File: config.mk
export PLATFORM = asap7
export DESIGN_NAME = packet_framer
export DESIGN_NICKNAME = d
export VERILOG_FILES = /design/src/rtl/pkt_id_pkg.sv /design/src/rtl/framer_fifo.sv /design/src/rtl/packet_framer.sv
export SDC_FILE = /design/constraint.sdc
export NUM_CORES = 1
export LEC_CHECK = 0
export BUFFER_PORTS_ARGS = -buffer_cell BUFx2_ASAP7_75t_R
export CAP_MARGIN = 20
export CELL_PAD_IN_SITES_DETAIL_PLACEMENT = 1
export CELL_PAD_IN_SITES_GLOBAL_PLACEMENT = 2
export CORE_UTILIZATION = 46
export CORNER = TC
export CTS_CLUSTER_SIZE = 40
export DETAILED_ROUTE_END_ITERATION = 10
export HOLD_SLACK_MARGIN = 5.0
export PLACE_DENSITY = 0.87
export SLEW_MARGIN = 20
export SYNTH_ARGS = -nofsm -noshare
export SYNTH_HDL_FRONTEND = slang
export SYNTH_SLANG_ARGS = --single-unit
File: constraint.sdc
# times in ps, capacitances in fF
create_clock -name clk -period 560 [get_ports clk]
set_input_delay 0 -clock clk [delete_from_list [all_inputs] [get_ports clk]]
set_output_delay 0 -clock clk [all_outputs]
set_load 1 [all_outputs]
File: src/rtl/pkt_id_pkg.sv
`default_nettype none
// ============================================================================
//  Module      : pkt_id_pkg
//  Description : Shared symbol-type, packet-kind and framer state encodings
//                used by the packet framer and its output FIFO.
//  Revision    : 1.0 - initial release
// ============================================================================
package pkt_id_pkg;

    // One-hot symbol types produced by the upstream classifier
    localparam logic [5:0] c_TYPE_NONE       = 6'b000000;
    localparam logic [5:0] c_TYPE_DATA       = 6'b100000;
    localparam logic [5:0] c_TYPE_TLP_START  = 6'b010000;
    localparam logic [5:0] c_TYPE_TLP_END    = 6'b001000;
    localparam logic [5:0] c_TYPE_DLLP_END   = 6'b000100;
    localparam logic [5:0] c_TYPE_DLLP_START = 6'b000010;
    localparam logic [5:0] c_TYPE_TLP_EDB    = 6'b000001;

    // Packet kind codes
    localparam logic [1:0] c_KIND_NONE = 2'b00;
    localparam logic [1:0] c_KIND_TLP  = 2'b01;
    localparam logic [1:0] c_KIND_DLLP = 2'b10;

    // Framer FSM states
    typedef logic [1:0] state_t;
    localparam state_t c_ST_IDLE    = 2'd0;
    localparam state_t c_ST_IN_TLP  = 2'd1;
    localparam state_t c_ST_IN_DLLP = 2'd2;
    localparam state_t c_ST_DROP    = 2'd3;

endpackage
`default_nettype wire

File: src/rtl/framer_fifo.sv
`default_nettype none
// ============================================================================
//  Module      : framer_fifo
//  Description : Synchronous FIFO with extra-MSB pointers. A push into a full
//                FIFO is accepted when a pop happens in the same cycle.
//  Revision    : 1.0 - initial release
// ============================================================================
module framer_fifo #(
    parameter int WIDTH = 8,
    parameter int DEPTH = 16
) (
    input  logic             clk,
    input  logic             rst_n,
    input  logic             i_push,
    input  logic [WIDTH-1:0] i_wdata,
    input  logic             i_pop,
    output logic [WIDTH-1:0] o_rdata,
    output logic             o_full,
    output logic             o_empty
);

    localparam int c_AW = $clog2(DEPTH);

    logic [WIDTH-1:0] r_mem [DEPTH];
    logic [c_AW:0]    r_wr_ptr;
    logic [c_AW:0]    r_rd_ptr;
    logic             w_full;
    logic             w_empty;
    logic             w_do_push;
    logic             w_do_pop;

    assign w_empty   = (r_wr_ptr == r_rd_ptr);
    assign w_full    = (r_wr_ptr[c_AW] != r_rd_ptr[c_AW]) &&
                       (r_wr_ptr[c_AW-1:0] == r_rd_ptr[c_AW-1:0]);
    assign w_do_pop  = i_pop && !w_empty;
    assign w_do_push = i_push && (!w_full || w_do_pop);

    // Storage array; no reset needed since the head is masked while empty
    always_ff @(posedge clk) begin
        if (w_do_push) begin
            r_mem[r_wr_ptr[c_AW-1:0]] <= i_wdata;
        end
    end

    // Read/write pointers wrap naturally; the extra MSB separates full from empty
    always_ff @(posedge clk or negedge rst_n) begin
        if (!rst_n) begin
            r_wr_ptr <= '0;
            r_rd_ptr <= '0;
        end else begin
            if (w_do_push) r_wr_ptr <= r_wr_ptr + 1'b1;
            if (w_do_pop)  r_rd_ptr <= r_rd_ptr + 1'b1;
        end
    end

    assign o_rdata = w_empty ? '0 : r_mem[r_rd_ptr[c_AW-1:0]];
    assign o_full  = w_full;
    assign o_empty = w_empty;

endmodule
`default_nettype wire

File: src/rtl/packet_framer.sv
`default_nettype none
// ============================================================================
//  Module      : packet_framer
//  Description : Rebuilds framed TLP/DLLP packets from classified bytes,
//                marks sop/eop, counts length, flags framing errors and
//                buffers the payload in an output FIFO.
//  Revision    : 1.0 - initial release
// ============================================================================
module packet_framer #(
    parameter int FIFO_DEPTH  = 16,
    parameter int LEN_W       = 12,
    parameter int MAX_TLP_LEN = 4095,
    parameter int DLLP_LEN    = 6
) (
    input  logic             clk,
    input  logic             rst_n,
    input  logic [7:0]       byte_in,
    input  logic [5:0]       type_in,
    input  logic [1:0]       kind_in,
    input  logic             out_ready,
    output logic             out_valid,
    output logic [7:0]       out_data,
    output logic             out_sop,
    output logic             out_eop,
    output logic [1:0]       out_kind,
    output logic             out_err,
    output logic [LEN_W-1:0] pkt_len,
    output logic             frame_err,
    output logic             overflow
);

    import pkt_id_pkg::*;

    localparam int               c_ENTRY_W  = 13 + LEN_W;
    localparam logic [LEN_W-1:0] c_MAX_LEN  = LEN_W'(MAX_TLP_LEN);
    localparam logic [LEN_W-1:0] c_DLLP_LEN = LEN_W'(DLLP_LEN);

    // Registered framer state
    state_t           r_state;
    logic             r_hold_valid;
    logic [7:0]       r_hold_data;
    logic             r_hold_sop;
    logic             r_sop_pending;
    logic [LEN_W-1:0] r_count;
    logic             r_len_ovf;
    logic [1:0]       r_kind;
    logic             r_term_pending;
    logic             r_term_sop;
    logic             r_overflow;
    logic             r_frame_err;

    // Next-state values
    state_t           w_state_nxt;
    logic             w_hold_valid_nxt;
    logic [7:0]       w_hold_data_nxt;
    logic             w_hold_sop_nxt;
    logic             w_sop_pending_nxt;
    logic [LEN_W-1:0] w_count_nxt;
    logic             w_len_ovf_nxt;
    logic [1:0]       w_kind_nxt;
    logic             w_term_pending_nxt;
    logic             w_term_sop_nxt;
    logic             w_overflow_nxt;
    logic             w_frame_err;

    // FIFO write side
    logic                 w_push;
    logic [7:0]           w_push_data;
    logic                 w_push_sop;
    logic                 w_push_eop;
    logic                 w_push_err;
    logic [LEN_W-1:0]     w_push_len;
    logic [c_ENTRY_W-1:0] w_push_entry;
    logic [c_ENTRY_W-1:0] w_head;
    logic                 w_fifo_full;
    logic                 w_fifo_empty;
    logic                 w_pop;
    logic                 w_can_push;

    // Symbol decode and per-cycle actions
    logic w_is_data;
    logic w_is_tlp_start;
    logic w_is_dllp_start;
    logic w_is_start;
    logic w_is_term;
    logic w_match_end;
    logic w_mism_end;
    logic w_len_err;
    logic w_do_open;
    logic w_do_load;
    logic w_do_lose;

    // The classifier's kind is implied by the one-hot type; kept on the port for pin compatibility
    logic w_unused_kind;
    assign w_unused_kind = ^kind_in;

    assign w_is_data       = (type_in == c_TYPE_DATA);
    assign w_is_tlp_start  = (type_in == c_TYPE_TLP_START);
    assign w_is_dllp_start = (type_in == c_TYPE_DLLP_START);
    assign w_is_start      = w_is_tlp_start || w_is_dllp_start;
    assign w_is_term       = (type_in == c_TYPE_TLP_END) || (type_in == c_TYPE_DLLP_END) ||
                             (type_in == c_TYPE_TLP_EDB);
    assign w_match_end     = ((r_state == c_ST_IN_TLP)  && (type_in == c_TYPE_TLP_END)) ||
                             ((r_state == c_ST_IN_DLLP) && (type_in == c_TYPE_DLLP_END));
    assign w_mism_end      = ((r_state == c_ST_IN_TLP)  && (type_in == c_TYPE_DLLP_END)) ||
                             ((r_state == c_ST_IN_DLLP) && (type_in == c_TYPE_TLP_END));
    // Count saturates at the TLP maximum; r_len_ovf records bytes beyond it
    assign w_len_err       = (r_state == c_ST_IN_DLLP) ? (r_count != c_DLLP_LEN) : r_len_ovf;

    assign w_pop      = !w_fifo_empty && out_ready;
    assign w_can_push = !w_fifo_full || w_pop;

    // Next-state and FIFO push decision
    always_comb begin
        w_state_nxt        = r_state;
        w_hold_valid_nxt   = r_hold_valid;
        w_hold_data_nxt    = r_hold_data;
        w_hold_sop_nxt     = r_hold_sop;
        w_sop_pending_nxt  = r_sop_pending;
        w_count_nxt        = r_count;
        w_len_ovf_nxt      = r_len_ovf;
        w_kind_nxt         = r_kind;
        w_term_pending_nxt = r_term_pending;
        w_term_sop_nxt     = r_term_sop;
        w_overflow_nxt     = r_overflow;
        w_frame_err        = 1'b0;
        w_push             = 1'b0;
        w_push_data        = r_hold_data;
        w_push_sop         = r_hold_sop;
        w_push_eop         = 1'b0;
        w_push_err         = 1'b0;
        w_push_len         = '0;
        w_do_open          = 1'b0;
        w_do_load          = 1'b0;
        w_do_lose          = 1'b0;

        if (r_term_pending) begin
            // All input is dropped until the closing terminator lands in the FIFO
            if (w_can_push) begin
                w_push             = 1'b1;
                w_push_data        = 8'h00;
                w_push_sop         = r_term_sop;
                w_push_eop         = 1'b1;
                w_push_err         = 1'b1;
                w_push_len         = r_count;
                w_term_pending_nxt = 1'b0;
            end
        end else begin
            case (r_state)
                c_ST_IDLE: begin
                    if (w_is_start)     w_do_open   = 1'b1;
                    else if (w_is_term) w_frame_err = 1'b1;
                end
                c_ST_DROP: begin
                    if (w_is_start)     w_do_open   = 1'b1;
                    else if (w_is_term) w_state_nxt = c_ST_IDLE;
                end
                default: begin
                    if (w_is_data) begin
                        if (r_hold_valid) w_push = 1'b1;
                        if (!r_hold_valid || w_can_push) w_do_load = 1'b1;
                        else                             w_do_lose = 1'b1;
                    end else if (w_is_term || w_is_start) begin
                        if (w_mism_end || w_is_start) w_frame_err = 1'b1;
                        if (!r_hold_valid) begin
                            // Packet closed with no payload: nothing to push
                            w_frame_err = 1'b1;
                            w_state_nxt = c_ST_IDLE;
                            w_do_open   = w_is_start;
                        end else begin
                            w_push     = 1'b1;
                            w_push_eop = 1'b1;
                            w_push_err = w_match_end ? w_len_err : 1'b1;
                            w_push_len = r_count;
                            if (w_can_push) begin
                                w_hold_valid_nxt = 1'b0;
                                w_state_nxt      = c_ST_IDLE;
                                w_do_open        = w_is_start;
                            end else begin
                                w_do_lose = 1'b1;
                            end
                        end
                    end
                end
            endcase
        end

        if (w_do_open) begin
            w_state_nxt       = w_is_tlp_start ? c_ST_IN_TLP : c_ST_IN_DLLP;
            w_kind_nxt        = w_is_tlp_start ? c_KIND_TLP : c_KIND_DLLP;
            w_count_nxt       = '0;
            w_len_ovf_nxt     = 1'b0;
            w_sop_pending_nxt = 1'b1;
            w_hold_valid_nxt  = 1'b0;
        end

        if (w_do_load) begin
            w_hold_valid_nxt  = 1'b1;
            w_hold_data_nxt   = byte_in;
            w_hold_sop_nxt    = r_sop_pending;
            w_sop_pending_nxt = 1'b0;
            if (r_count == c_MAX_LEN) w_len_ovf_nxt = 1'b1;
            else                      w_count_nxt   = r_count + 1'b1;
        end

        if (w_do_lose) begin
            // If the lost byte carried sop, the terminator must open and close the packet
            w_push             = 1'b0;
            w_overflow_nxt     = 1'b1;
            w_state_nxt        = c_ST_DROP;
            w_term_pending_nxt = 1'b1;
            w_term_sop_nxt     = r_hold_sop;
            w_hold_valid_nxt   = 1'b0;
        end
    end

    // State, hold register, counters and sticky flags
    always_ff @(posedge clk or negedge rst_n) begin
        if (!rst_n) begin
            r_state        <= c_ST_IDLE;
            r_hold_valid   <= 1'b0;
            r_hold_data    <= 8'h00;
            r_hold_sop     <= 1'b0;
            r_sop_pending  <= 1'b0;
            r_count        <= '0;
            r_len_ovf      <= 1'b0;
            r_kind         <= c_KIND_NONE;
            r_term_pending <= 1'b0;
            r_term_sop     <= 1'b0;
            r_overflow     <= 1'b0;
            r_frame_err    <= 1'b0;
        end else begin
            r_state        <= w_state_nxt;
            r_hold_valid   <= w_hold_valid_nxt;
            r_hold_data    <= w_hold_data_nxt;
            r_hold_sop     <= w_hold_sop_nxt;
            r_sop_pending  <= w_sop_pending_nxt;
            r_count        <= w_count_nxt;
            r_len_ovf      <= w_len_ovf_nxt;
            r_kind         <= w_kind_nxt;
            r_term_pending <= w_term_pending_nxt;
            r_term_sop     <= w_term_sop_nxt;
            r_overflow     <= w_overflow_nxt;
            r_frame_err    <= w_frame_err;
        end
    end

    assign w_push_entry = {w_push_data, w_push_sop, w_push_eop, w_push_err, r_kind, w_push_len};

    framer_fifo #(
        .WIDTH (c_ENTRY_W),
        .DEPTH (FIFO_DEPTH)
    ) u_fifo (
        .clk     (clk),
        .rst_n   (rst_n),
        .i_push  (w_push),
        .i_wdata (w_push_entry),
        .i_pop   (w_pop),
        .o_rdata (w_head),
        .o_full  (w_fifo_full),
        .o_empty (w_fifo_empty)
    );

    assign out_valid = !w_fifo_empty;
    assign {out_data, out_sop, out_eop, out_err, out_kind, pkt_len} = w_head;
    assign frame_err = r_frame_err;
    assign overflow  = r_overflow;

endmodule
`default_nettype wire

File: asap7_excerpts/config.mk
# Excerpt of asap7/config.mk
# A value set with ?= is a default, which the design's own settings replace.
export DONT_USE_CELLS          = *x1p*_ASAP7* *xp*_ASAP7*
export DONT_USE_CELLS          += SDF* ICG*
export IO_PLACER_H             ?= M4
export IO_PLACER_V             ?= M5
export MIN_ROUTING_LAYER       ?= M2
export MIN_CLK_ROUTING_LAYER   ?= M4
export MAX_ROUTING_LAYER       ?= M7
File: asap7_excerpts/tech.lef
# Excerpt of asap7/lef/asap7_tech_1x_201209.lef
LAYER M2
  TYPE ROUTING ;
  DIRECTION HORIZONTAL ;
  WIDTH 0.018 ;
  PITCH 0.045 0.036 ;
END M2
LAYER M3
  TYPE ROUTING ;
  DIRECTION VERTICAL ;
  PITCH 0.036 ;
  WIDTH 0.018 ;
END M3
LAYER M4
  TYPE ROUTING ;
  DIRECTION HORIZONTAL ;
  PITCH 0.048 ;
  WIDTH 0.024 ;
END M4
LAYER M5
  TYPE ROUTING ;
  DIRECTION VERTICAL ;
  PITCH 0.048 ;
  WIDTH 0.024 ;
END M5
LAYER M6
  TYPE ROUTING ;
  DIRECTION HORIZONTAL ;
  PITCH 0.064 ;
  WIDTH 0.032 ;
END M6
LAYER M7
  TYPE ROUTING ;
  DIRECTION VERTICAL ;
  PITCH 0.064 ;
  WIDTH 0.032 ;
  TYPE ROUTING ;
  DIRECTION VERTICAL ;
END M7
# Excerpt of asap7/lef/asap7sc7p5t_28_R_1x_220121a.lef
SITE asap7sc7p5t
  CLASS CORE ;
  SIZE 0.054 BY 0.270 ;
END asap7sc7p5t
File: asap7_excerpts/setRC.tcl
# Excerpt of asap7/setRC.tcl
# kohm/um and fF/um, for estimates until the routed wires are extracted.
set_layer_rc -layer M2 -resistance 4.62311E-02 -capacitance 1.84542E-01
set_layer_rc -layer M3 -resistance 3.63251E-02 -capacitance 1.53955E-01
set_layer_rc -layer M4 -resistance 2.03083E-02 -capacitance 1.89434E-01
set_layer_rc -layer M5 -resistance 1.93005E-02 -capacitance 1.71593E-01
set_layer_rc -layer M6 -resistance 1.18619E-02 -capacitance 1.76146E-01
set_layer_rc -layer M7 -resistance 1.25311E-02 -capacitance 1.47030E-01
set_wire_rc -signal -resistance 3.23151E-02 -capacitance 1.73323E-01
set_wire_rc -clock -resistance 5.13971E-02 -capacitance 1.44549E-01
File: asap7_excerpts/cells.lib
/* Parts of the Liberty data used for synthesis and timing (excerpt, values as in the source). It
   holds, for a selection of cell families, the type with the most total area after synthesis (run
   1). It also covers part of the worst setup path after synthesis (run 1). Delay tables are given
   for some arcs of that path. Where several tables fit an arc's edges, the slowest sets its delay;
   tables that set no delay on this path are left out. Further tables are examples, with their first
   few index points only. All files have the units and conditions of the first. Other cells,
   attributes and tables are omitted. */
/* asap7/lib/NLDM/asap7sc7p5t_AO_RVT_TT_nldm_211120.lib.gz */
library (asap7sc7p5t_AO_RVT_TT_nldm_211120) {
  delay_model : table_lookup;
  capacitive_load_unit (1,ff);
  leakage_power_unit : "1pW";
  time_unit : "1ps";
  voltage_unit : "1V";
  nom_temperature : 25;
  nom_voltage : 0.7;
  operating_conditions (PVT_0P7V_25C) {
    process : 1;
    temperature : 25;
    voltage : 0.7;
  }
  cell (AOI21x1_ASAP7_75t_R) {
    area : 0.11664;
    leakage_power () {
      value : 126.959;
    }
    pin (Y) {
      direction : output;
      function : "(!A1 * !B) + (!A2 * !B)";
    }
    pin (A1) {
      direction : input;
      capacitance : 1.11252;
    }
    pin (A2) {
      direction : input;
      capacitance : 0.963289;
    }
    pin (B) {
      direction : input;
      capacitance : 1.13437;
    }
  }
}
/* asap7/lib/NLDM/asap7sc7p5t_OA_RVT_TT_nldm_211120.lib.gz */
library (asap7sc7p5t_OA_RVT_TT_nldm_211120) {
  lu_table_template (delay_template_7x7_x1) {
    variable_1 : input_net_transition;
    variable_2 : total_output_net_capacitance;
  }
  power_lut_template (power_template_7x7_x1) {
    variable_1 : input_transition_time;
    variable_2 : total_output_net_capacitance;
  }
  cell (OA211x2_ASAP7_75t_R) {
    area : 0.11664;
    pin (Y) {
      direction : output;
      function : "(A1 * B * C) + (A2 * B * C)";
      timing () {
        related_pin : "C";
        timing_sense : positive_unate;
        timing_type : combinational;
        when : "(A1 * A2 * B)";
        cell_fall (delay_template_7x7_x1) {
          index_1 ("5, 10, 20, 40, 80, 160, 320");
          index_2 ("1.44, 2.88, 5.76, 11.52, 23.04, 46.08, 92.16");
          values ( \
            "37.0058, 41.0607, 47.5157, 58.1901, 77.7215, 115.512, 190.652", \
            "38.6479, 42.7264, 49.1665, 59.8445, 79.4002, 117.215, 192.336", \
            "42.104, 46.1781, 52.5883, 63.3702, 82.926, 120.724, 195.861", \
            "49.774, 53.8421, 60.2916, 71.0875, 90.6308, 128.458, 203.58", \
            "64.0913, 68.2256, 74.6866, 85.4773, 104.973, 142.811, 217.838", \
            "86.499, 91.0953, 98.195, 109.334, 129.061, 166.855, 241.953", \
            "118.42, 123.889, 131.769, 143.737, 163.894, 201.632, 276.585" \
          );
        }
      }
    }
    pin (A1) {
      direction : input;
      capacitance : 0.488092;
    }
    pin (A2) {
      direction : input;
      capacitance : 0.516908;
    }
    pin (B) {
      direction : input;
      capacitance : 0.393812;
    }
    pin (C) {
      direction : input;
      capacitance : 0.404454;
    }
  }
  cell (OAI21x1_ASAP7_75t_R) {
    area : 0.11664;
    leakage_power () {
      value : 140.085;
    }
    pin (Y) {
      direction : output;
      function : "(!A1 * !A2) + (!B)";
      internal_power () {
        related_pin : "B";
        when : "(!A1 * A2)";
        rise_power (power_template_7x7_x1) {
          index_1 ("5, 10, 20");
          index_2 ("0.72, 1.44");
          values ( \
            "0.340016, 0.343668", \
            "0.330112, 0.336726", \
            "0.325808, 0.327741" \
          );
        }
      }
    }
    pin (A1) {
      direction : input;
      capacitance : 1.1124;
    }
    pin (A2) {
      direction : input;
      capacitance : 0.952497;
    }
    pin (B) {
      direction : input;
      capacitance : 1.25069;
    }
  }
}
/* asap7/lib/NLDM/asap7sc7p5t_SEQ_RVT_TT_nldm_220123.lib */
library (asap7sc7p5t_SEQ_RVT_TT_nldm_220123) {
  power_lut_template (passive_power_template_7x1) {
    variable_1 : input_transition_time;
  }
  cell (DFFHQNx1_ASAP7_75t_R) {
    area : 0.2916;
    leakage_power () {
      value : 229.737;
    }
    pin (QN) {
      direction : output;
      function : "IQN";
    }
    pin (CLK) {
      direction : input;
      capacitance : 0.474736;
      internal_power () {
        when : "(!D * !QN)";
        fall_power (passive_power_template_7x1) {
          index_1 ("5, 10, 20");
          values ( \
            "0.573837, 0.570405, 0.564506" \
          );
        }
      }
    }
    pin (D) {
      direction : input;
      capacitance : 0.558822;
    }
    ff (IQN,IQNN) {
      clocked_on : "CLK";
      next_state : "!D";
    }
  }
}
/* asap7/lib/NLDM/asap7sc7p5t_SIMPLE_RVT_TT_nldm_211120.lib.gz */
library (asap7sc7p5t_SIMPLE_RVT_TT_nldm_211120) {
  lu_table_template (delay_template_7x7_x1) {
    variable_1 : input_net_transition;
    variable_2 : total_output_net_capacitance;
  }
  cell (AND3x1_ASAP7_75t_R) {
    area : 0.08748;
    leakage_power () {
      value : 100.76;
    }
    pin (Y) {
      direction : output;
      function : "(A * B * C)";
    }
    pin (A) {
      direction : input;
      capacitance : 0.589755;
    }
    pin (B) {
      direction : input;
      capacitance : 0.553015;
    }
    pin (C) {
      direction : input;
      capacitance : 0.55229;
    }
  }
  cell (NAND2x1_ASAP7_75t_R) {
    area : 0.08748;
    leakage_power () {
      value : 91.2355;
    }
    pin (Y) {
      direction : output;
      function : "(!A) + (!B)";
    }
    pin (A) {
      direction : input;
      capacitance : 0.990183;
    }
    pin (B) {
      direction : input;
      capacitance : 0.990331;
    }
  }
  cell (OR2x2_ASAP7_75t_R) {
    area : 0.08748;
    pin (Y) {
      direction : output;
      function : "(A) + (B)";
      timing () {
        related_pin : "B";
        timing_sense : positive_unate;
        timing_type : combinational;
        cell_fall (delay_template_7x7_x1) {
          index_1 ("5, 10, 20, 40, 80, 160, 320");
          index_2 ("1.44, 2.88, 5.76, 11.52, 23.04, 46.08, 92.16");
          values ( \
            "22.7402, 26.1801, 31.8515, 41.8772, 60.9155, 98.477, 173.418", \
            "24.0987, 27.5225, 33.2169, 43.2571, 62.3079, 99.8879, 174.817", \
            "27.3217, 30.7461, 36.4453, 46.491, 65.5452, 103.114, 178.033", \
            "33.2661, 36.7419, 42.4701, 52.54, 71.5134, 109.112, 184.046", \
            "41.655, 45.286, 51.1951, 61.4608, 80.6826, 118.15, 193.069", \
            "53.1033, 57.0376, 63.2255, 73.6393, 92.5639, 130.781, 205.428", \
            "68.0405, 72.4828, 79.3239, 90.0236, 109.318, 146.76, 221.716" \
          );
        }
      }
    }
    pin (A) {
      direction : input;
      capacitance : 0.506717;
    }
    pin (B) {
      direction : input;
      capacitance : 0.520764;
    }
  }
}
## Word level (Yosys, flattened, before mapping)

Memories as Yosys holds them, arrays and structs flattened.
Cells that the tools add are included.
W data, S select, Z words.

- Register bits: 42
- Bits in latches: 0
- RAM bits: 400
- Memory bits (read-only): 0
- Input port bits: 19
- Word-level logic and storage cells: 153
- Memories kept: 1

- Add/subtract/negate cells: 3
- Multipliers: 0
- Div/mod/pow operators: 0
- $lt $le $gt $ge: 0
- Equality and inequality tests: 23
- Shift-type cells: 0
- Mux-type cells: 84
- Bitwise logic cells: 0
- Reductions and logical operators: 28

Memories:

| name | depth | width | read ports | clocked after memory_dff | write ports | RTL line | source |
|---|---|---|---|---|---|---|---|
| u_fifo.r_mem | 16 | 25 | 1 | 0 | 1 | framer_fifo.sv:24 | `logic [WIDTH-1:0] r_mem [DEPTH];` |

Operators by type and width:

| operator | number |
|---|---|
| $mux W12 | 9 |
| $mux W1 | 60 |
| $mux W25 | 1 |
| $mux W2 | 10 |
| $mux W8 | 2 |
| $ne A4 B1 Y1 const B | 4 |
| $add A12 B1 Y12 const B | 1 |
| $eq A12 B12 Y1 const B | 1 |
| $ne A12 B3 Y1 const B | 1 |
| $add A5 B1 Y5 const B | 2 |
| $logic_or A1 B1 Y1 | 10 |
| $logic_and A1 B1 Y1 | 8 |
| $ne A4 B4 Y1 const B | 2 |
| $reduce_bool A4 Y1 | 2 |
| $reduce_and A7 Y1 | 1 |
| $eq A6 B1 Y1 const B | 1 |
| $eq A6 B2 Y1 const B | 1 |
| $eq A6 B3 Y1 const B | 1 |
| $eq A6 B4 Y1 const B | 1 |
| $eq A6 B5 Y1 const B | 1 |
| $eq A6 B6 Y1 const B | 1 |
| $eq A5 B5 Y1 | 1 |
| $ne A5 B1 Y1 const B | 1 |
| $eq A2 B2 Y1 const B | 2 |
| 12 further kinds | 14 |

## Depth between registers and ports, before layout

Gate-level depths: netlist (run 1).

- Word-level depth: 14
- Depth in mapped cells: 10

## By module

A second synthesis (run 1) with hierarchy kept.

- Cells, all modules: 2,449
- Area total of the unflattened synthesis: 311.473 sq um

By module, submodules not included:

| module | instances | cells each | area each (sq um) | seq. area each (sq um) |
|---|---|---|---|---|
| framer_fifo | 1 | 2,197 | 278.478 | 120.431 |
| packet_framer | 1 | 252 | 32.995 | 12.131 |

## Worst setup path before layout (run 1)

Ideal clock, no wire load.

- Path type: register -> register
- Start point: register r_count[0]
- End point: register r_count[5]
- Library setup time: 20.6 ps
- Arrival time: 330.4 ps
- Data required time: 539.4 ps
- Slack: 209.1 ps
- Cell stages (with the launch flop): 8
- Buffers on the path: 1
- Clock period less this slack: 350.9 ps
- Cells stage by stage: DFFASRHQNx1 OR4x2 OR5x1 OA211x2 BUFx3 OR2x2 AO21x1 NAND2x2

- Word-level cells in the longest chain between the ends: 3
- Elaborated cells between the ends (all ways): 4
- Classes of those cells: add/sub: 1; eq/ne: 1; mux: 2

Ends and longest elaborated chain:

| what | RTL line | source |
|---|---|---|
| from (decl) | packet_framer.sv:44 | `logic [LEN_W-1:0] r_count;` |
| from (signal assigned) | packet_framer.sv:238 | `r_count <= w_count_nxt;` |
| $add A12 B1 Y12 or $eq A12 B12 Y1 (tied branches) | packet_framer.sv:203, packet_framer.sv:202 |  |
| $mux W12 (*) | packet_framer.sv:202 | `if (r_count == c_MAX_LEN) w_len_ovf_nxt = 1'b1;` |
| $mux W12 (*) | packet_framer.sv:197 | `if (w_do_load) begin` |
| net w_count_nxt[5] | packet_framer.sv:58 | `logic [LEN_W-1:0] w_count_nxt;` |

The timed path passes the listed nets; every way through them passes the cells marked *.
A chain may end at the register's enable or synchronous reset.

## Worst setup path in the final report (run 1)

- Start point: register u_fifo.r_rd_ptr[0]
- End point: output port pkt_len[2]

- Word-level cells in the longest chain between the ends: 2
- Elaborated cells between the ends (all ways): 3
- Classes of those cells: eq/ne: 1; mux: 1; memory: 1

Ends and longest elaborated chain:

| what | RTL line | source |
|---|---|---|
| from (decl) | framer_fifo.sv:26 | `logic [c_AW:0] r_rd_ptr;` |
| from (signal assigned) | framer_fifo.sv:52 | `if (w_do_pop) r_rd_ptr <= r_rd_ptr + 1'b1;` |
| $mem_v2 Z16 W25 or $eq A5 B5 Y1 (tied branches) | -- |  |
| $mux W25 (*) | framer_fifo.sv:56 | `assign o_rdata = w_empty ? '0 : r_mem[r_rd_ptr[c_AW-1:0]];` |
| to (decl) | packet_framer.sv:27 | `output logic [LEN_W-1:0] pkt_len,` |

Mark *: on every way between the ends. The rest lies on a longest branch, timed or not.

## The excerpt's cells in the synthesized netlist (run 1)

Cells by type:

| cell | number | area (sq um) |
|---|---|---|
| DFFHQNx1 | 400 | 116.640 |
| OAI21x1 | 221 | 25.777 |
| OA211x2 | 208 | 24.261 |
| AOI21x1 | 192 | 22.395 |
| AND3x1 | 246 | 21.520 |
| NAND2x1 | 205 | 17.933 |
| OR2x2 | 21 | 1.837 |
| other types (32) | 1,069 | 102.454 |
| total | 2,562 | 332.818 |

## Slew, load and delay along the worst setup path after synthesis (run 1)

Ideal clock, no wire load.

- Path type: register -> register
- Clock arrival at the launching flip-flop: 0.0 ps

Arc by arc:

| cell | timing arc | edge in and out | slew at the input (ps) | fanout | output load (fF) | arc delay (ps) | output arrival (ps) |
|---|---|---|---|---|---|---|---|
| DFFASRHQNx1 | CLK -> QN | rise -> fall | 0.0 | 8 | 4.30 | 72.1 | 72.1 |
| OR4x2 | B -> Y | fall -> fall | 47.2 | 8 | 4.74 | 62.1 | 134.2 |
| OR5x1 | C -> Y | fall -> fall | 29.3 | 3 | 2.36 | 57.2 | 191.3 |
| OA211x2 | C -> Y | fall -> fall | 28.3 | 1 | 0.63 | 43.0 | 234.3 |
| BUFx3 | A -> Y | fall -> fall | 12.8 | 7 | 6.00 | 25.6 | 260.0 |
| OR2x2 | B -> Y | fall -> fall | 18.0 | 4 | 2.79 | 29.9 | 289.9 |
| AO21x1 | A1 -> Y | fall -> fall | 15.8 | 1 | 1.85 | 27.6 | 317.4 |
| NAND2x2 | A -> Y | fall -> rise | 17.6 | 1 | 0.56 | 12.9 | 330.4 |

- Arrival time: 330.4 ps
- Data required time: 539.4 ps
- Slack: 209.1 ps

==> flow_metrics.py, run 1 <==
metrics = {
    "final_layout": {
        "final_common_cell": "DFFHQNx1",
        "final_nets": 2551,
        "design_area_um2": 342,
        "n_fill_cell": 4666,
        "layout_common_cells": "DFFHQNx1, AO21x1, AND3x1, INVx1, OAI21x1",
        "area_growth_pct": 2.79,
        "antennaDiodeCount": 0,
        "seq_area_um2": 133,
        "fin_util_pct": 47.7,
        "multiInputGateArea_um2": 165,
        "final_cell_count_no_fill": 2798,
        "drive_above_1_share_pct": 21.9,
    },
    "floorplanning": {
        "io_pins": 47,
        "core.rowCount": 99,
        "dieArea_um2": 835,
        "die_y_um": 28.9,
        "core_area_um2": 717,
        "die_w_um": 28.9,
        "start_util_pct": 46.4,
    },
    "global_route": {
        "grt_max_degree": 181,
        "grt_pass1_vias": 21700,
        "globalRoute.totalOverflow": 0,
        "grt_util_all_layers_pct": 11.4,
        "grt_pass1_wl_um": 12200,
    },
    "critical_path": {
        "crit_top_cell": "BUFx24",
        "slowest_stage": "OA211x2",
        "cp_top_family": "buffers and inverters",
        "startpoint_type": "flip-flop",
        "max_stage_delay_ps": 84,
        "critPathKind": "reg -> out",
        "crit_chain": "BUFx10, BUFx24, BUFx24, OA211x2, OR3x1, AND3x1, OA21x2, BUFx2",
        "crit_buf_inv": 4,
        "critPathRequiredTime_ps": 560,
        "crit_fanout": 93,
        "critical_path.endpoint_type": "output pin",
        "arrival_ps": 548,
    },
    "hold_path": {
        "min_path_type": "in -> async",
    },
    "clocking": {
        "ctsHoldBuffers": 81,
        "cts.path.max_buffers": 3,
        "htree_levels": 1,
        "path_clk_slew_ps": 19,
        "cts_setup_buffers": 0,
        "cts_tree": "built",
        "clock_latency_ps": 98,
        "cts_num_sinks": 442,
        "cts_buffers": 25,
        "postCtsResizedCells": 0,
        "root_buffer": "BUFx8",
    },
    "synth": {
        "ys_seq_area_share_pct": 39.8,
        "async_flop_share_pct": 9.50,
        "yosys_warnings": 1,
        "syn_area_per_cell_um2": 0.130,
        "synth.distinct_cells": 39,
        "synthCells": 2562,
        "ys_ff_latch": 442,
        "synth_flop_cell": "DFFHQNx1",
        "syn_area_um2": 333,
    },
    "drt": {
        "drc": 0,
        "totalWireLength_um": 8110,
        "first_pass_iters": 4,
        "vias": 23700,
        "drt-wirelength-per-cell_um": 2.90,
        "ant_nets": 0,
        "drtIter0Drc": 518,
        "vias_per_cell": 8.46,
    },
    "placement": {
        "placedCellCount": 2669,
        "gp_congestion": 0.538,
        "place_hpwl_um": 4790,
        "placed_area_um2": 324,
        "portBuffers": 44,
    },
    "job": {
        "maxCapViolations": 0,
    },
    "timing": {
        "slew_headroom_pct": 21.9,
        "finalCriticalPeriod_ps": 548,
        "fin_worst_skew_ps": 11.0,
        "timing.fmax_mhz": 1820,
        "hold_viol": 0,
        "slew_viol_final": 0,
        "finalSetupViolations": 0,
        "tightest_slew_ps": 250,
        "grt_setup_unrepaired": "no",
        "period_share_pct": 97.9,
        "tns_ps": 0,
    },
    "power": {
        "p_leak_nw": 307,
        "finalPower_mw": 3.08,
        "ir_worst_vdd_mv": 3.66,
        "power_density_nw_per_um2": 9020,
    },
    "status": {
        "status": "complete, no violations",
    },
}
[worst paths after layout]
| path | start | end | slack [ps] | depth (start not counted) |
|---|---|---|---|---|
| hold reg to reg | u_fifo.r_mem[7][15] | u_fifo.r_mem[7][15] | 53 | 1 |
| max in group asynchronous | rst_n | r_hold_data[6] | 490 | 6 |
| min in group clk | out_ready | u_fifo.r_rd_ptr[1] | 13 | 6 |
| setup / recovery | u_fifo.r_rd_ptr[0] | pkt_len[2] | 12 | 8 |
| hold / removal | rst_n | r_count[1] | 12 | 6 |
| setup reg to reg | u_fifo.r_wr_ptr[0] | u_fifo.r_mem[15][2] | 84 | 7 |
[cell usage after synthesis, drive strengths merged, types with 2 or more instances]
master	instances	area, um^2
DFFHQN	400	117
BUF	265	25.0
AO21	248	21.7
AND3	246	21.5
INV	233	10.2
NAND2	222	20.4
OAI21	221	25.8
OA211	208	24.3
AOI21	192	22.4
OR3	113	9.89
OA21	48	4.90
DFFASRHQN	42	15.9
OR2	29	3.24
NOR2	21	1.95
AND2	18	1.57
OR4	15	1.55
XNOR2	13	2.10
XOR2	7	1.12
AND4	6	0.612
AND5	3	0.350
OR5	3	0.350
OAI22	2	0.292
[through the flow]
| stage | hold WS (ps) | worst slack [ps] |
|---|---|---|
| after global placement | 24.8 | 117 |
| after global routing | 9.12 | 14.6 |
| after detailed placement | 24.9 | 118 |
| final | 12.5 | 11.6 |
| after CTS | 5.74 | 33.6 |
| after floorplan | -21.2 | 209 |
[cell families after synthesis]
group,synth area share (%)
buffers and inverters,10.6
and+or+nand+nor,18.6
AOI/OAI and AO/OA,30.0
other,0.0131
xor gates and xnor gates,0.968
DFF,39.8
[metal layers]
metal  share of wire [%]  track usage, %  routed length, um  vias up
M6                     0               0                  0        0
M4                   7.5            1.54                607       79
M2                    39            27.3               3200    13800
M7                     0               0                  0        -
M5                  0.95           0.990                 77        0
M3                    52            25.2               4230     1097
M1                     -               -                  -     8661
[tightest hold or removal path, cell delays in order]
cell and delay (ps):
BUFx2 13, BUFx2 15, BUFx2 15, BUFx2 15
BUFx2 15, BUFx2 78
[power by group]
group / internal, mW / switching (mW)
registers: 1.04 / 0.0758
clock network: 0.379 / 0.334
logic: 0.602 / 0.653
[area by class of cell]
class	count	area share, %
inverter	233	2.99
clock inverter	4	0.0895
tie	42	0.537
sequential	442	38.8
tap	248	2.11
timing repair buffer	167	4.32
multi-input combinational	1621	48.2
clock buffer	41	2.98
[state kept, by name, summed over array words and instances, names as in the netlist]
| name | flops |
|---|---|
| r_sop_pending | 1 |
| u_fifo.r_rd_ptr | 5 |
| r_kind | 2 |
| frame_err | 1 |
| r_hold_sop | 1 |
| r_term_sop | 1 |
| r_state | 2 |
| r_term_pending | 1 |
| u_fifo.r_wr_ptr | 5 |
| r_hold_valid | 1 |
| overflow | 1 |
| r_hold_data | 8 |
| r_len_ovf | 1 |
| r_count | 12 |
| u_fifo.r_mem | 400 |
(Power assumes the default switching activity.)
==> inputs of run 2 (changes only) <==
- CORE_MARGIN: unset -> 0.5
- MAX_ROUTING_LAYER: unset -> M5
==> flow_metrics.py, run 2 (synthesis gave the netlist of run 1 again) <==
metrics = {
    "status": {
        "status": "complete, but fails checks",
        "violations": "max-slew violations",
    },
    "timing": {
        "period_share_pct": 97.3,
        "timing.fmax_mhz": 1840,
        "tns_ps": 0,
        "slew_viol_final": 67,
        "slew_headroom_pct": -12.6,
        "finalSetupViolations": 0,
        "fin_worst_skew_ps": 10.2,
        "tightest_slew_ps": 360,
        "grt_setup_unrepaired": "no",
        "setup_slack_ps": 15.2,
        "finalCriticalPeriod_ps": 545,
        "hold_viol": 0,
        "holdWs_ps": 8.00,
    },
    "floorplanning": {
        "io_pins": 47,
        "dieArea_um2": 778,
        "start_util_pct": 46.4,
        "core.rowCount": 99,
        "die_y_um": 27.9,
        "die_w_um": 27.9,
        "core_area_um2": 717,
    },
    "drt": {
        "vias": 23500,
        "first_pass_iters": 6,
        "route.m4.wl_um": 548,
        "drc": 0,
        "ant_nets": 0,
        "vias_per_cell": 8.40,
        "drtIter0Drc": 534,
        "totalWireLength_um": 8100,
        "drt-wirelength-per-cell_um": 2.89,
        "routed-wl-m3_um": 4260,
        "wl_m2_um": 3210,
    },
    "final_layout": {
        "area_growth_pct": 3.26,
        "n_fill_cell": 4639,
        "final_nets": 2555,
        "largest_reg_flops": 400,
        "antennaDiodeCount": 0,
        "drive_above_1_share_pct": 22.0,
        "layout_common_cells": "DFFHQNx1, AO21x1, AND3x1, INVx1, OAI21x1",
        "final_common_cell": "DFFHQNx1",
        "design_area_um2": 344,
        "fin_util_pct": 47.9,
    },
    "clocking": {
        "clock_latency_ps": 97,
        "cts_num_sinks": 442,
        "path_clk_slew_ps": 18,
        "htree_levels": 1,
        "root_buffer": "BUFx8",
        "cts_buffers": 25,
        "cts_tree": "built",
        "cts.path.max_buffers": 3,
    },
    "global_route": {
        "grt_pass1_wl_um": 12100,
        "globalRoute.totalOverflow": 0,
        "grt_max_degree": 191,
        "grt_util_all_layers_pct": 16.1,
        "grt_pass1_vias": 21700,
    },
    "critical_path": {
        "critPathRequiredTime_ps": 560,
        "critical_path.endpoint_type": "output pin",
        "max_stage_delay_ps": 76,
        "cp_top_family": "buffers and inverters",
        "arrival_ps": 545,
        "crit_fanout": 62,
        "startpoint_type": "flip-flop",
        "critPathKind": "reg -> out",
        "slowest_stage": "DFFASRHQNx1",
        "crit_buf_inv": 5,
        "crit_chain": "BUFx6f, BUFx24, XNOR2x2, AND4x1, AND2x2, INVx1, BUFx3, AND3x1, BUFx2",
    },
    "placement": {
        "place_ws_ps": 99.8,
        "place_hpwl_um": 4700,
        "gp_congestion": 0.585,
        "placed_area_um2": 325,
        "portBuffers": 44,
    },
    "power": {
        "power_density_nw_per_um2": 9110,
        "p_leak_nw": 310,
        "ir_worst_vdd_mv": 5.75,
    },
    "hold_path": {
        "min_path_type": "in -> async",
    },
    "job": {
        "maxCapViolations": 0,
    },
}
## run 2: cell types whose count changed in the layout (fill, tap and decap cells not counted), sizes merged
cell / previous run / this run
BUF: 208 / 209
CKINVDC: 0 / 1
INV: 237 / 238
## run 2: path summary, 6_finish.rpt
path	start	slack [ps]	depth (start not counted)	endpoint
hold / removal	rst_n	8	6	r_count[2]
hold reg to reg	u_fifo.r_mem[15][21]	53	1	u_fifo.r_mem[15][21]
setup / recovery	u_fifo.r_rd_ptr[0]	15	9	pkt_len[9]
setup reg to reg	u_fifo.r_wr_ptr[2]	33	7	u_fifo.r_mem[10][11]
min in group clk	type_in[5]	11	6	r_len_ovf
max in group asynchronous	rst_n	488	6	u_fifo.r_wr_ptr[0]
## run 2: area by class of cell
| cell class | instances | area (um^2) | area share (%) |
|---|---|---|---|
| Inverter | 233 | 10.5 | 3.05 |
| Multi-Input combinational cell | 1621 | 165 | 48.0 |
| Clock buffer | 38 | 10.6 | 3.08 |
| Sequential cell | 442 | 133 | 38.6 |
| Clock inverter | 6 | 0.481 | 0.140 |
| Tie cell | 42 | 1.84 | 0.535 |
| Timing Repair Buffer | 171 | 15.5 | 4.51 |
| Tap cell | 248 | 7.23 | 2.10 |
## run 2: where the power goes
| group | internal [mW] | switching [mW] | leakage [nW] |
|---|---|---|---|
| registers | 1.04 | 0.0730 | 92.6 |
| logic | 0.614 | 0.664 | 201 |
| clock network | 0.405 | 0.338 | 17.1 |
## run 2: what timing repair did
item,4_1_cts,5_1_grt
setup buffers,0,1
gates resized for setup,1,11
hold buffers,77,0
endpoints found under the hold margin,73,0
setup endpoints to repair,4,13
gates cloned,0,1
## run 2: worst register-to-register path, stage by stage, from the launching register on
cell,delay [ps]
DFFASRHQNx1,101
XOR2x2,43
OR4x1,48
OA33x2,74
BUFx6f,46
BUFx10,51
AO21x1,132
OAI21x1,10
## run 2: per-stage QoR
| stage | power [mW] | instances |
|---|---|---|
| floorplan | 2.17 | 2603 |
| global placement | 2.34 | 2675 |
| detailed placement | 2.36 | 2675 |
| CTS | 3.09 | 2796 |
| global route | 3.21 | 2801 |
| finish | 3.13 | 2801 |
## run 2: routing by layer
layer,global-route usage (%),share of wire (%)
M6,-,0
M3,27.4,53
M7,-,0
M5,1.10,1.0
M4,1.28,6.8
M2,29.7,40
==> inputs of run 3 (changes only) <==
==> constraint.sdc (replaced) <==
# times in ps, capacitances in fF
create_clock -name clk -period 560 [get_ports clk]
set_input_delay 28 -clock clk [delete_from_list [all_inputs] [get_ports clk]]
set_output_delay 28 -clock clk [all_outputs]
set_load 1 [all_outputs]
==> flow_metrics.py, run 3 (synthesis gave the netlist of run 1 again) <==
metrics = {
    "timing": {
        "grt_setup_unrepaired": "no",
        "setup_slack_ps": 8.26,
        "slew_viol_final": 43,
        "timing.fmax_mhz": 1810,
        "finalCriticalPeriod_ps": 552,
        "finalSetupViolations": 0,
        "period_share_pct": 98.5,
        "tightest_slew_ps": 327,
        "hold_viol": 0,
        "slew_headroom_pct": -2.14,
        "fin_worst_skew_ps": 10.1,
        "tns_ps": 0,
    },
    "power": {
        "p_sw_mw": 1.07,
        "internal_power_mw": 1.97,
        "p_leak_nw": 303,
        "seq_power_share_pct": 36.5,
        "clock_power_share_pct": 22.2,
        "swShare_pct": 35.1,
        "p_comb_share_pct": 41.3,
        "ir_worst_vdd_mv": 3.44,
        "power_density_nw_per_um2": 8980,
    },
    "clocking": {
        "root_buffer": "BUFx8",
        "clock_latency_ps": 97,
        "htree_levels": 1,
        "cts_num_sinks": 442,
        "cts_tree": "built",
        "cts_setup_buffers": 0,
        "cts.path.max_buffers": 3,
        "path_clk_slew_ps": 18,
        "cts_buffers": 25,
    },
    "job": {
        "maxCapViolations": 0,
    },
    "global_route": {
        "grt_util_all_layers_pct": 15.6,
        "grt_max_degree": 169,
        "m2_usage_pct": 29.3,
        "grt_util_m3_pct": 26.1,
        "grt-busiest-layer": "M2",
        "grt_pass1_vias": 21300,
        "grt_pass1_wl_um": 11800,
        "globalRoute.totalOverflow": 0,
        "use_m4_pct": 1.45,
    },
    "critical_path": {
        "critPathKind": "reg -> out",
        "reg2reg_setup_slack_ps": 75,
        "max_stage_delay_ps": 87,
        "crit_chain": "BUFx4, BUFx8, OA211x2, OR3x1, AND3x1, OA21x2, BUFx2",
        "critPathRequiredTime_ps": 532,
        "slowest_stage": "OA211x2",
        "critical_path.endpoint_type": "output pin",
        "crit_fanout": 126,
        "arrival_ps": 524,
        "startpoint_type": "flip-flop",
    },
    "drt": {
        "route.m4.wl_um": 553,
        "drtIter0Drc": 490,
        "drc": 0,
        "routed-wl-m3_um": 4050,
        "ant_nets": 0,
        "drt-wirelength-per-cell_um": 2.84,
        "wl_m2_um": 3180,
        "first_pass_iters": 4,
        "totalWireLength_um": 7860,
        "vias_per_cell": 8.34,
        "vias": 23100,
    },
    "status": {
        "violations": "max-slew violations",
        "status": "complete, but fails checks",
    },
    "placement": {
        "place_hpwl_um": 4690,
        "gp_congestion": 0.595,
        "portBuffers": 44,
        "place_ws_ps": 119,
    },
    "floorplanning": {
        "die_w_um": 27.9,
        "core_area_um2": 717,
        "io_pins": 47,
        "dieArea_um2": 778,
        "start_util_pct": 46.4,
        "die_y_um": 27.9,
        "core.rowCount": 99,
    },
    "final_layout": {
        "final_nets": 2518,
        "final_common_cell": "DFFHQNx1",
        "drive_above_1_share_pct": 20.9,
        "n_fill_cell": 4650,
        "antennaDiodeCount": 0,
        "layout_common_cells": "DFFHQNx1, AO21x1, AND3x1, INVx1, OAI21x1",
        "area_growth_pct": 1.70,
        "largest_reg_flops": 400,
    },
    "hold_path": {
        "min_path_type": "in -> async",
    },
}
-- run 3: final timing paths --
| kind | start | endpoint | cells past startpoint |
|---|---|---|---|
| max in group asynchronous | rst_n | u_fifo.r_wr_ptr[0] | 4 |
| min | rst_n | r_count[5] | 4 |
| max reg2reg | u_fifo.r_wr_ptr[1] | u_fifo.r_mem[15][7] | 7 |
| max | u_fifo.r_rd_ptr[0] | out_sop | 7 |
| min reg2reg | u_fifo.r_mem[11][23] | u_fifo.r_mem[11][23] | 1 |
| min in group clk | out_ready | r_term_pending | 5 |
-- run 3: final cells by class --
| type | count | area, um^2 | share of cell area, % |
|---|---|---|---|
| inverters | 233 | 10.2 | 3.02 |
| clock buffers | 35 | 8.89 | 2.63 |
| flip-flops and latches | 442 | 133 | 39.2 |
| multi-input cells | 1621 | 165 | 48.7 |
| tie cells | 42 | 1.84 | 0.543 |
| clock inverters | 10 | 0.816 | 0.241 |
| repair buffers | 134 | 11.9 | 3.53 |
| well taps | 248 | 7.23 | 2.14 |
-- run 3: through the flow --
step / util (%) / power, mW / std cells / hold WS (ps) / area, um^2
finish: 47.2 / 3.04 / 2765 / 10.3 / 338
global route: 47.2 / 3.12 / 2765 / 11.8 / 338
CTS: 47.0 / 3.02 / 2762 / 6.46 / 337
detailed placement: 45.3 / 2.35 / 2677 / 52.8 / 325
global placement: 45.3 / 2.34 / 2677 / 52.5 / 325
floorplan: - / 2.17 / 2603 / 6.84 / 335
-- run 3: power by group through the flow --
stage	Clock, mW	Combinational (mW)	Sequential [mW]
after floorplan	0	1.05	1.12
after global placement	0	1.21	1.14
after detailed placement	0	1.21	1.14
after CTS	0.678	1.23	1.11
after global routing	0.704	1.30	1.11
final	0.674	1.26	1.11
-- run 3: routing by layer --
metal | vias up | share of wire [%]
M7 | - | 0
M6 | 0 | 0
M5 | 0 | 0.97
M4 | 74 | 7.0
M3 | 1106 | 52
M2 | 13300 | 40
M1 | 8595 | -
-- run 3: worst max-delay path, delay by kind of cell, from the launching register on --
kind / cells / cell delay (ps)
flops: 1 / 63
simple gates: 2 / 53
compound gates: 2 / 114
buf+inv: 3 / 136
-- run 3: repair_timing --
action | 4_1_cts | 5_1_grt
hold endpoints to repair | 56 | 0
hold buffers | 40 | 0
setup endpoints to repair | 0 | 13
gates resized for setup | 0 | 2
